===== config.mk =====
export PLATFORM = asap7
export DESIGN_NAME = seg_data_drive_flat
export DESIGN_NICKNAME = d
export VERILOG_FILES = /design/src/rtl/seg_data_drive_if.sv /design/src/rtl/seg_data_drive.sv /design/src/flat_wrapper.sv
export SDC_FILE = /design/constraint.sdc
export NUM_CORES = 1
export LEC_CHECK = 0
export BUFFER_PORTS_ARGS = -buffer_cell BUFx2_ASAP7_75t_R
export CAP_MARGIN = 20
export CORE_UTILIZATION = 61
export CORNER = BC
export CTS_CLUSTER_SIZE = 14
export DETAILED_ROUTE_END_ITERATION = 16
export PLACE_DENSITY = 0.82
export SLEW_MARGIN = 40
export SYNTH_ARGS = -nofsm -noshare
export SYNTH_HDL_FRONTEND = slang
export SYNTH_SLANG_ARGS = --single-unit

===== constraint.sdc =====
# times in ps, capacitances in fF
create_clock -name clk -period 210 [get_ports clk]
set_input_delay 52.5 -clock clk [delete_from_list [all_inputs] [get_ports clk]]
set_output_delay 52.5 -clock clk [all_outputs]
set_load 3 [all_outputs]

===== src/rtl/seg_data_drive_if.sv =====
// Sample/strobe, digit-select and segment bus between the scanner side and seg_data_drive.
interface seg_data_drive_if #(
    parameter int unsigned DATA_W = 20
);
    logic [DATA_W-1:0] data_in;
    logic              data_vld;
    logic [5:0]        sel;
    logic [7:0]        seg;
    logic [5:0]        sel_o;
    logic              busy;

    modport master (
        output data_in, data_vld, sel,
        input  seg, sel_o, busy
    );

    modport slave (
        input  data_in, data_vld, sel,
        output seg, sel_o, busy
    );
endinterface


===== src/rtl/seg_data_drive.sv =====
// Binary-to-BCD (double-dabble) converter feeding a six-digit multiplexed
// seven-segment driver with leading-zero blanking, fixed dp and overflow dashes.
module seg_data_drive #(
    parameter int unsigned DATA_W = 20,
    parameter int unsigned DP_POS = 1,
    parameter int unsigned DP_EN  = 1,
    parameter int unsigned LZB_EN = 1
) (
    input  logic             clk,
    input  logic             rst_n,
    seg_data_drive_if.slave  bus
);
    localparam int unsigned DIGITS  = 6;
    localparam int unsigned BCD_W   = 4 * DIGITS;
    localparam int unsigned CNT_W   = $clog2(DATA_W + 1);
    localparam int unsigned CMP_W   = (DATA_W > 20) ? DATA_W : 20;
    localparam int unsigned BLANK_FLOOR = (DP_EN != 0) ? DP_POS : 0;

    typedef enum logic [1:0] {IDLE, SHIFT, LOAD} state_t;

    state_t            state_q, state_d;
    logic [DATA_W-1:0] data_q, data_d;
    logic [BCD_W-1:0]  bcd_q, bcd_d, bcd_adj;
    logic [CNT_W-1:0]  cnt_q, cnt_d;
    logic              ovf_pend_q, ovf_pend_d;
    logic [BCD_W-1:0]  disp_q, disp_d;
    logic              ovf_q, ovf_d;
    logic              busy_q, busy_d;
    logic [7:0]        seg_q, seg_d;
    logic [5:0]        sel_o_q;

    function automatic logic [7:0] digit_pat(input logic [3:0] n);
        case (n)
            4'd0:    digit_pat = 8'hC0;
            4'd1:    digit_pat = 8'hF9;
            4'd2:    digit_pat = 8'hA4;
            4'd3:    digit_pat = 8'hB0;
            4'd4:    digit_pat = 8'h99;
            4'd5:    digit_pat = 8'h92;
            4'd6:    digit_pat = 8'h82;
            4'd7:    digit_pat = 8'hF8;
            4'd8:    digit_pat = 8'h80;
            4'd9:    digit_pat = 8'h90;
            default: digit_pat = 8'hFF;
        endcase
    endfunction

    // Add-3 correction of every nibble that would overflow past 9 on the next shift
    always_comb begin
        bcd_adj = bcd_q;
        for (int unsigned i = 0; i < DIGITS; i++) begin
            if (bcd_q[4*i +: 4] >= 4'd5) begin
                bcd_adj[4*i +: 4] = bcd_q[4*i +: 4] + 4'd3;
            end
        end
    end

    always_ff @(posedge clk or negedge rst_n) begin
        if (!rst_n) begin
            state_q    <= IDLE;
            data_q     <= '0;
            bcd_q      <= '0;
            cnt_q      <= '0;
            ovf_pend_q <= 1'b0;
            disp_q     <= '0;
            ovf_q      <= 1'b0;
            busy_q     <= 1'b0;
        end else begin
            state_q    <= state_d;
            data_q     <= data_d;
            bcd_q      <= bcd_d;
            cnt_q      <= cnt_d;
            ovf_pend_q <= ovf_pend_d;
            disp_q     <= disp_d;
            ovf_q      <= ovf_d;
            busy_q     <= busy_d;
        end
    end

    // Conversion FSM: capture, DATA_W shift cycles, then a single-cycle display load
    always_comb begin
        state_d    = state_q;
        data_d     = data_q;
        bcd_d      = bcd_q;
        cnt_d      = cnt_q;
        ovf_pend_d = ovf_pend_q;
        disp_d     = disp_q;
        ovf_d      = ovf_q;
        case (state_q)
            IDLE: begin
                if (bus.data_vld) begin
                    state_d    = SHIFT;
                    data_d     = bus.data_in;
                    bcd_d      = '0;
                    cnt_d      = '0;
                    ovf_pend_d = CMP_W'(bus.data_in) > CMP_W'(999999);
                end
            end
            SHIFT: begin
                bcd_d  = {bcd_adj[BCD_W-2:0], data_q[DATA_W-1]};
                data_d = {data_q[DATA_W-2:0], 1'b0};
                cnt_d  = cnt_q + CNT_W'(1);
                if (cnt_q == CNT_W'(DATA_W - 1)) begin
                    state_d = LOAD;
                end
            end
            LOAD: begin
                disp_d  = bcd_q;
                ovf_d   = ovf_pend_q;
                state_d = IDLE;
            end
            default: state_d = IDLE;
        endcase
        busy_d = (state_d != IDLE);
    end

    // Segment pattern for the currently selected digit
    always_comb begin
        logic [5:0]       sel_n;
        logic             sel_ok;
        logic [DIGITS-1:0] all_zero;
        logic             acc;
        logic [7:0]       pat;

        sel_n    = ~bus.sel;
        sel_ok   = (sel_n != 6'd0) && ((sel_n & (sel_n - 6'd1)) == 6'd0);
        all_zero = '0;
        acc      = 1'b1;
        pat      = 8'hFF;
        seg_d    = 8'hFF;

        for (int i = DIGITS - 1; i >= 0; i--) begin
            acc         = acc && (disp_q[4*i +: 4] == 4'd0);
            all_zero[i] = acc;
        end

        for (int unsigned k = 0; k < DIGITS; k++) begin
            if (sel_ok && sel_n[k]) begin
                if (ovf_q) begin
                    pat = 8'hBF;
                end else begin
                    if ((LZB_EN != 0) && all_zero[k] && (k > BLANK_FLOOR)) begin
                        pat = 8'hFF;
                    end else begin
                        pat = digit_pat(disp_q[4*k +: 4]);
                    end
                    if ((DP_EN != 0) && (k == DP_POS)) begin
                        pat[7] = 1'b0;
                    end
                end
                seg_d = pat;
            end
        end
    end

    always_ff @(posedge clk or negedge rst_n) begin
        if (!rst_n) begin
            seg_q   <= 8'hFF;
            sel_o_q <= 6'h3F;
        end else begin
            seg_q   <= seg_d;
            sel_o_q <= bus.sel;
        end
    end

    assign bus.seg   = seg_q;
    assign bus.sel_o = sel_o_q;
    assign bus.busy  = busy_q;

endmodule


===== src/flat_wrapper.sv =====
// flat-port wrapper written by rule: the top's interface ports become plain ports
module seg_data_drive_flat 
#(
    parameter int unsigned DATA_W = 20,
    parameter int unsigned DP_POS = 1,
    parameter int unsigned DP_EN  = 1,
    parameter int unsigned LZB_EN = 1
)
  (clk, rst_n, bus_data_in, bus_data_vld, bus_sel, bus_seg, bus_sel_o, bus_busy);
  seg_data_drive_if #(.DATA_W(DATA_W)) bus_i ();
  input  logic clk;
  input  logic rst_n;
  input wire logic [$bits(bus_i.data_in)-1:0] bus_data_in;
  input wire logic [$bits(bus_i.data_vld)-1:0] bus_data_vld;
  input wire logic [$bits(bus_i.sel)-1:0] bus_sel;
  output wire logic [$bits(bus_i.seg)-1:0] bus_seg;
  output wire logic [$bits(bus_i.sel_o)-1:0] bus_sel_o;
  output wire logic [$bits(bus_i.busy)-1:0] bus_busy;
  assign bus_i.data_in = bus_data_in;
  assign bus_i.data_vld = bus_data_vld;
  assign bus_i.sel = bus_sel;
  assign bus_seg = bus_i.seg;
  assign bus_sel_o = bus_i.sel_o;
  assign bus_busy = bus_i.busy;
  seg_data_drive #(.DATA_W(DATA_W), .DP_POS(DP_POS), .DP_EN(DP_EN), .LZB_EN(LZB_EN)) u_core (.clk(clk), .rst_n(rst_n), .bus(bus_i));
endmodule

==> results.md, run 1 <==
- Run status: complete, no violations
- Die X: roughly 14 um
- R2r setup slk: 11 ps
- Vias per cell: 7.25
- Die Ht: 13.9 um
- Setup CP Type: reg -> reg
- Cell taking the most area after synthesis: DFFASRHQNx1
- Max Root-Sink Buffers: 2
- Hold Crit Class: in -> reg
- Port Buffers: 43
- Post-route antenna net violation count: 0
- Row count: 43
- Netlist cell types: 41
- TritonRoute pass-1 iters: 4
- Register area share after synthesis: 0.406
- Antenna Cells: 0
- Hpwl dp: 1140 um
- Initial Util: 0.625
- WHS: 4.22 ps
- Final hold vios: 0
- Max FO, Critical Path: 22
- Final setup TNS: 0 ps
- Hold Path Cell Cnt: 1
- Crit path to: u_core.bcd_q[20]
- Clk Latency, worst-skew pair: roughly 49 ps
- Cell count after synthesis: ~620
- Post-route DRC: 0
- Achievable Freq: 5030 MHz
- Leakage power: around 54 nW
- Worst-margin pin slew: 120 ps
- Filler cells: about 730
- Setup crit end kind: flop
- Critical Path Max Stage Delay: 45 ps
- Largest net degree at the start of global routing: 74
- Vias in the first global route: 5649
- Wirelength, routed: around 1500 um
- Cell Pwr Density: 34100 nW/um2
- Pins over their slew limit: 0
- Gp weighted congestion: 0.561
- Final worst-path cycle share: 0.946
- CP max stage cell: DFFASRHQNx1
- TritonCTS clock tree: done
- Crit Reg-Reg Startpoint: u_core.state_q[0]
- Yosys warning count: 1
- Setup violators final: 0
- CTS root buffer: BUFx4
- Htree depth: 3
- Avg Inst Size Synth: 0.138 um2
- Fraction of layout cells with a size suffix above 1: 0.312
- Postcts setup bufs: 0
- Clock Skew: 3.24 ps
- Top_reg_cell synth: DFFASRHQNx1
- Share of the synthesized area in the top cell type: 0.406
- Mapped Area: between 80 and 90 um2
- Worst-case vdd ir drop: roughly 0.013 V
- Cts repair resizes: 0
- Max-cap violations: 0
- Layout area overhead: 13.5%
- All-Layer GR Usage: 0.0964
- Ranking of synthesized cells by area: DFFASRHQNx1 41%, NAND2x1 6.6%, OA21x2 6.2%, AO21x1 4.8%, OA211x2 4.8%
- Area occupied by multi-input gates: 43.8 um2
- CTS clk-pin slew, worst paths: 20 ps
- Asr flop ratio synth: 1.00
- Post-layout util: 0.709
- Tmin final: 199 ps
- RSZ-0062 raised after global routing: false
- Area of the core: ~140 um2
- WL/cell: 1.77 um
- DIE AREA: 192 um2
- CP Launch Type: flop
- CTS Hold Bufs: 0
- Critical Path AT: 233 ps
- Register area: 34.9 um2
- Total number of vias: 6128
- Cells on worst reg2reg path: 5
- Clk sink count: between 90 and 100
- Crit-path cells: INVx1, OAI21x1, INVx2, BUFx3, OAI22x1
- First-pass GRT wire length: 2500 um
- Cts bufs inserted: 9
- Ports: 44
- Total Power: 3.32 mW
- GRT overflow: 0
- Max-slew headroom: 0.624
- Synth Register Bits: 92
- Worst Path Required: 244 ps
- Starting DRC count in detailed routing: 181
- Worst Setup SP: u_core.state_q[0]
- Nets: 783
- FF-to-FF End: u_core.bcd_q[20]
critical path, delay by kind of cell (launching register included):
family / cells / cell delay, ps
AOI/OAI and AO/OA: 2 / 40
DFF: 1 / 45
buffers and inverters: 3 / 94
stage by stage:
step           setup slack [ps]  cells  area [um2]
2_1_floorplan              8.52    713        89.8
3_3_place_gp               2.03    829        95.5
3_5_place_dp               1.02    829        95.5
4_1_cts                    12.4    845        97.4
5_1_grt                    3.99    845        97.4
6_report                   11.2    845        97.4
final cells by class:
cell class	count	share of cell area
flip-flops and latches	92	0.358
multi-input cells	410	0.450
repair buffers	84	0.0756
inverters	65	0.0293
clock inverters	4	0.00359
clock buffers	12	0.0160
tie cells	92	0.0413
well taps	86	0.0258
logic make-up after synthesis:
family          Yosys count  share of synthesized area
fa+ha+maj                 5                    0.00764
other cells               1                   0.000510
buf+inv                 119                     0.0831
flops                    92                      0.406
compound gates          216                      0.284
xor+xnor                 15                     0.0280
simple gates            174                      0.190
Yosys cell counts, types with 2 or more instances:
library cell / count
DFFASRHQNx1: 92
NAND2x1: 65
INVx1: 64
OA21x2: 52
AO21x1: 47
BUFx2: 43
OA211x2: 35
AOI21x1: 25
OR3x1: 22
AND3x1: 20
OAI21x1: 16
NOR2x1: 14
OAI22x1: 14
AND4x1: 12
XNOR2x2: 10
AND2x2: 9
AO32x1: 9
AND5x1: 8
BUFx3: 8
OR2x2: 7
OR4x1: 6
AO221x1: 5
MAJx2: 5
OR5x1: 5
XOR2x2: 5
BUFx6f: 3
AND4x2: 2
AOI211x1: 2
AOI22x1: 2
NAND3x1: 2
OA22x2: 2
OA31x2: 2
flip-flops by register name, indices dropped and copies added, names as in the netlist:
register / cells
u_core.bcd_q: 24
u_core.bus.busy: 1
u_core.bus.seg: 8
u_core.bus.sel_o: 6
u_core.cnt_q: 5
u_core.data_q: 20
u_core.disp_q: 24
u_core.ovf_pend_q: 1
u_core.ovf_q: 1
u_core.state_q: 2
worst min path at each step:
stage / start / end / slack, ps
2_1_floorplan: rst_n / u_core.bus.seg[0] / 27
3_3_place_gp: u_core.data_q[5] / u_core.data_q[5] / 38
5_1_grt: bus_sel[2] / u_core.bus.sel_o[2] / 0.3
3_5_place_dp: u_core.data_q[3] / u_core.data_q[3] / 39
4_1_cts: bus_sel[3] / u_core.bus.sel_o[3] / 2
6_report: bus_sel[3] / u_core.bus.sel_o[3] / 4
layer usage:
| layer | vias to the layer above | track usage | part of all wire | wire length (um) |
|---|---|---|---|---|
| M1 | 2362 | - | - | - |
| M2 | 3350 | 0.204 | 0.34 | 505 |
| M3 | 385 | 0.210 | 0.53 | 794 |
| M4 | 31 | 0.0269 | 0.11 | 163 |
| M5 | 0 | 0.0287 | 0.022 | 33 |
| M6 | 0 | 0 | 0 | 0 |
| M7 | - | 0 | 0 | 0 |
power by group:
part           internal (mW)  total (mW)  leakage (nW)  switching [mW]
combinational          0.881        1.72          42.0           0.837
sequential             0.883        1.17          10.3           0.288
clock                  0.200       0.431          1.55           0.230
placed cells by master (no fill, tap or decap), drive strengths merged, types with 5 or more instances in the layout:
cell type	instances
BUF	96
DFFASRHQN	92
TIEHI	92
INV	69
NAND2	66
OA21	52
AO21	47
OA211	35
AOI21	25
OR3	22
AND3	20
OAI21	16
NOR2	14
OAI22	14
AND4	14
XNOR2	10
AND2	9
AO32	9
AND5	9
OR2	7
OR4	6
OR5	5
AO221	5
XOR2	5
MAJ	5
(Power assumes the default switching activity.)
==> run 2: changes to the inputs <==
CORE_MARGIN = 1.2   (was unset)
SETUP_SLACK_MARGIN = 20.0   (was unset)
==> run 2 against run 1 <==
Effect of this change:
- utilization is 1.0 points higher
- flip-flop and latch count stayed put
- via count is 1.6% higher
- cell count is 0.71% higher
- global-route usage is 0.23 points lower
- hold slack better by 1.6 ps
- setup slack better by 8.6 ps
- final area is 0.96% higher
- clock skew is 0.34 ps lower
- critical path depth stayed put
- fmax is 4.5% higher
- total power is 1.3% higher
==> results.md, run 2 (synthesis gave the netlist of run 1 again) <==
- Row count: 43 (unchanged)
- Fraction of layout cells with a size suffix above 1: 0.320 (+0.00801)
- Ports: 44 (unchanged)
- Worst-margin pin slew: 131 ps (+10.8 ps)
- Hold Path Cell Cnt: 1 (unchanged)
- Detailed-routing wirelength on M2: 548 um (+8.5%)
- Max-cap violations: 0 (unchanged)
- Layout area overhead: 14.5%
- Filler cells: 679 (-6.9%)
- Reg power frac: 0.349 (-0.004)
- Post-layout util: 0.719 (+0.0101)
- Critical Path AT: 225 ps (-8 ps)
- CTS clk-pin slew, worst paths: 20 ps (about the same)
- Antenna Cells: 0 (unchanged)
- Placed cell count: 828 (-0.12%)
- Area of the core: 137 um2 (-0.46%)
- TritonCTS clock tree: done
- Setup CP Type: reg -> reg
- Vias in the first global route: 5579 (-1.2%)
- WL M3: 849 um (+6.9%)
- Post-route cell area: 98.3 um2 (+0.96%)
- Die Ht: 14.3 um (+2.9%)
- Area occupied by multi-input gates: 44.0 um2 (+0.43%)
- Max Root-Sink Buffers: 2 (unchanged)
- Hold Crit Class: in -> reg
- Total Power: 3.36 mW (+1.3%)
- Clk pwr share: 0.129 (about the same)
- First-pass GRT wire length: 2600 um (+4.1%)
- Initial Util: 0.628 (+0.00287)
- Final worst-path cycle share: 0.906 (-0.0409)
- Post-route antenna net violation count: 0 (unchanged)
- CP Launch Type: flop
- Wirelength, routed: 1570 um (+4.7%)
- Setup violators final: 0 (unchanged)
- CTS root buffer: BUFx4
- Max-slew headroom: 0.590 (-0.0339)
- Port Buffers: 43 (unchanged)
- Register area: 34.9 um2 (unchanged)
- DIE AREA: 203 um2 (+5.9%)
- Hpwl dp: 1160 um (+1.9%)
- DR WL M4: 146 um (-10%)
- Cell Pwr Density: 34200 nW/um2 (+0.32%)
- Gp weighted congestion: 0.568 (+1.3%)
- Cells on worst reg2reg path: 5 (unchanged)
- GRT overflow: 0 (unchanged)
- Most frequent cells in the layout: 92 x DFFASRHQNx1, 92 x TIEHIx1, 64 x INVx1, 64 x NAND2x1, 52 x OA21x2
- Post-route DRC: 0 (unchanged)
- TritonRoute pass-1 iters: 4 (unchanged)
- Post-DP Area: 95.4 um2 (about the same)
- NetSw: 1.36 mW (+0.17%)
- Total number of vias: 6223 (+1.6%)
- Htree depth: 3 (unchanged)
- Pins over their slew limit: 0 (unchanged)
- Finished Layout Cells: 851 (+0.71%)
- WL/cell: 1.84 um (+3.9%)
- Internal power: 2.00 mW (+2.0%)
- Cts bufs inserted: 9 (unchanged)
- Worst Path Required: 245 ps (about the same)
- Max FO, Critical Path: 4 (-82%)
- Leakage power: 55.3 nW (+2.6%)
- Setup crit end kind: flop
- Comb pwr share: 0.523 (+0.006)
- Run status: complete, no violations
- Final hold vios: 0 (unchanged)
- Die X: 14.3 um (+2.9%)
- Final setup TNS: 0 ps (unchanged)
- Vias per cell: 7.31 (+0.83%)
- All-Layer GR Usage: 0.0941 (-0.00231)
- Largest net degree at the start of global routing: 70 (-5.4%)
- Starting DRC count in detailed routing: 214 (+18%)
- Top Registers: u_core.bcd_q (24), u_core.disp_q (24), u_core.data_q (20)
- RSZ-0062 raised after global routing: true
- Tmin final: 190 ps (-8.60 ps)
- Worst-case vdd ir drop: 0.0128 V (-2.0%)
- Achievable Freq: 5260 MHz (+4.5%)
- Switching Share: 0.404 (-0.00447)
- Clk sink count: 92 (unchanged)
- Nets: 789 (+0.77%)
- Clock Skew: 2.90 ps (-0.338 ps)
- Clk Latency, worst-skew pair: 49 ps (about the same)
-- run 2: timing repair --
item | 4_1_cts | 5_1_grt
setup buffers | 3 | 4
gates resized for setup | 3 | 5
pin swaps | 1 | 5
hold buffers | 0 | 0
setup endpoints to repair | 27 | 36
-- run 2: worst paths after layout --
check	startpoint	endpoint	slack [ps]
max	u_core.disp_q[12]	u_core.bus.seg[0]	20
max reg2reg	u_core.disp_q[12]	u_core.bus.seg[0]	20
min reg2reg	u_core.data_q[4]	u_core.data_q[4]	39
min in group asynchronous	rst_n	u_core.bus.seg[7]	16
max in group asynchronous	rst_n	u_core.bcd_q[18]	117
min	bus_sel[0]	u_core.bus.sel_o[0]	6
-- run 2: routing by layer --
layer,GRT usage,up-vias,share of wire
M3,0.201,372,0.54
M4,0.0246,22,0.093
M1,-,2374,-
M6,0,0,0
M2,0.210,3455,0.35
M7,0,-,0
M5,0.0199,0,0.015
-- run 2: layout make-up --
| type | count | share of cell area |
|---|---|---|
| Tie cell | 92 | 0.0409 |
| Timing Repair Buffer | 90 | 0.0820 |
| Clock inverter | 2 | 0.00178 |
| Multi-Input combinational cell | 410 | 0.448 |
| Inverter | 65 | 0.0294 |
| Sequential cell | 92 | 0.355 |
| Tap cell | 86 | 0.0255 |
| Clock buffer | 14 | 0.0178 |
-- run 2: worst max-delay path, cell delays in order, from the launching register on --
cell	delay, ps
DFFASRHQNx1	52
AND4x1	30
AND4x2	33
OR4x1	15
AND5x1	27
OA33x2	19
-- run 2: power by group through the flow --
stage	combinational [mW]	sequential (mW)	clock, mW
5_1_grt	1.84	1.19	0.456
3_3_place_gp	1.69	1.18	0
2_1_floorplan	1.71	1.05	0
6_report	1.76	1.17	0.433
4_1_cts	1.74	1.17	0.437
3_5_place_dp	1.73	1.19	0
-- run 2: stage by stage --
stage / hold WS (ps) / setup WS [ps]
after CTS: 4.02 / 16.8
final: 5.83 / 19.8
after global placement: 38.2 / 3.72
after floorplan: 26.7 / 17.9
after detailed placement: 38.6 / 1.38
after global routing: 2.03 / 16.6
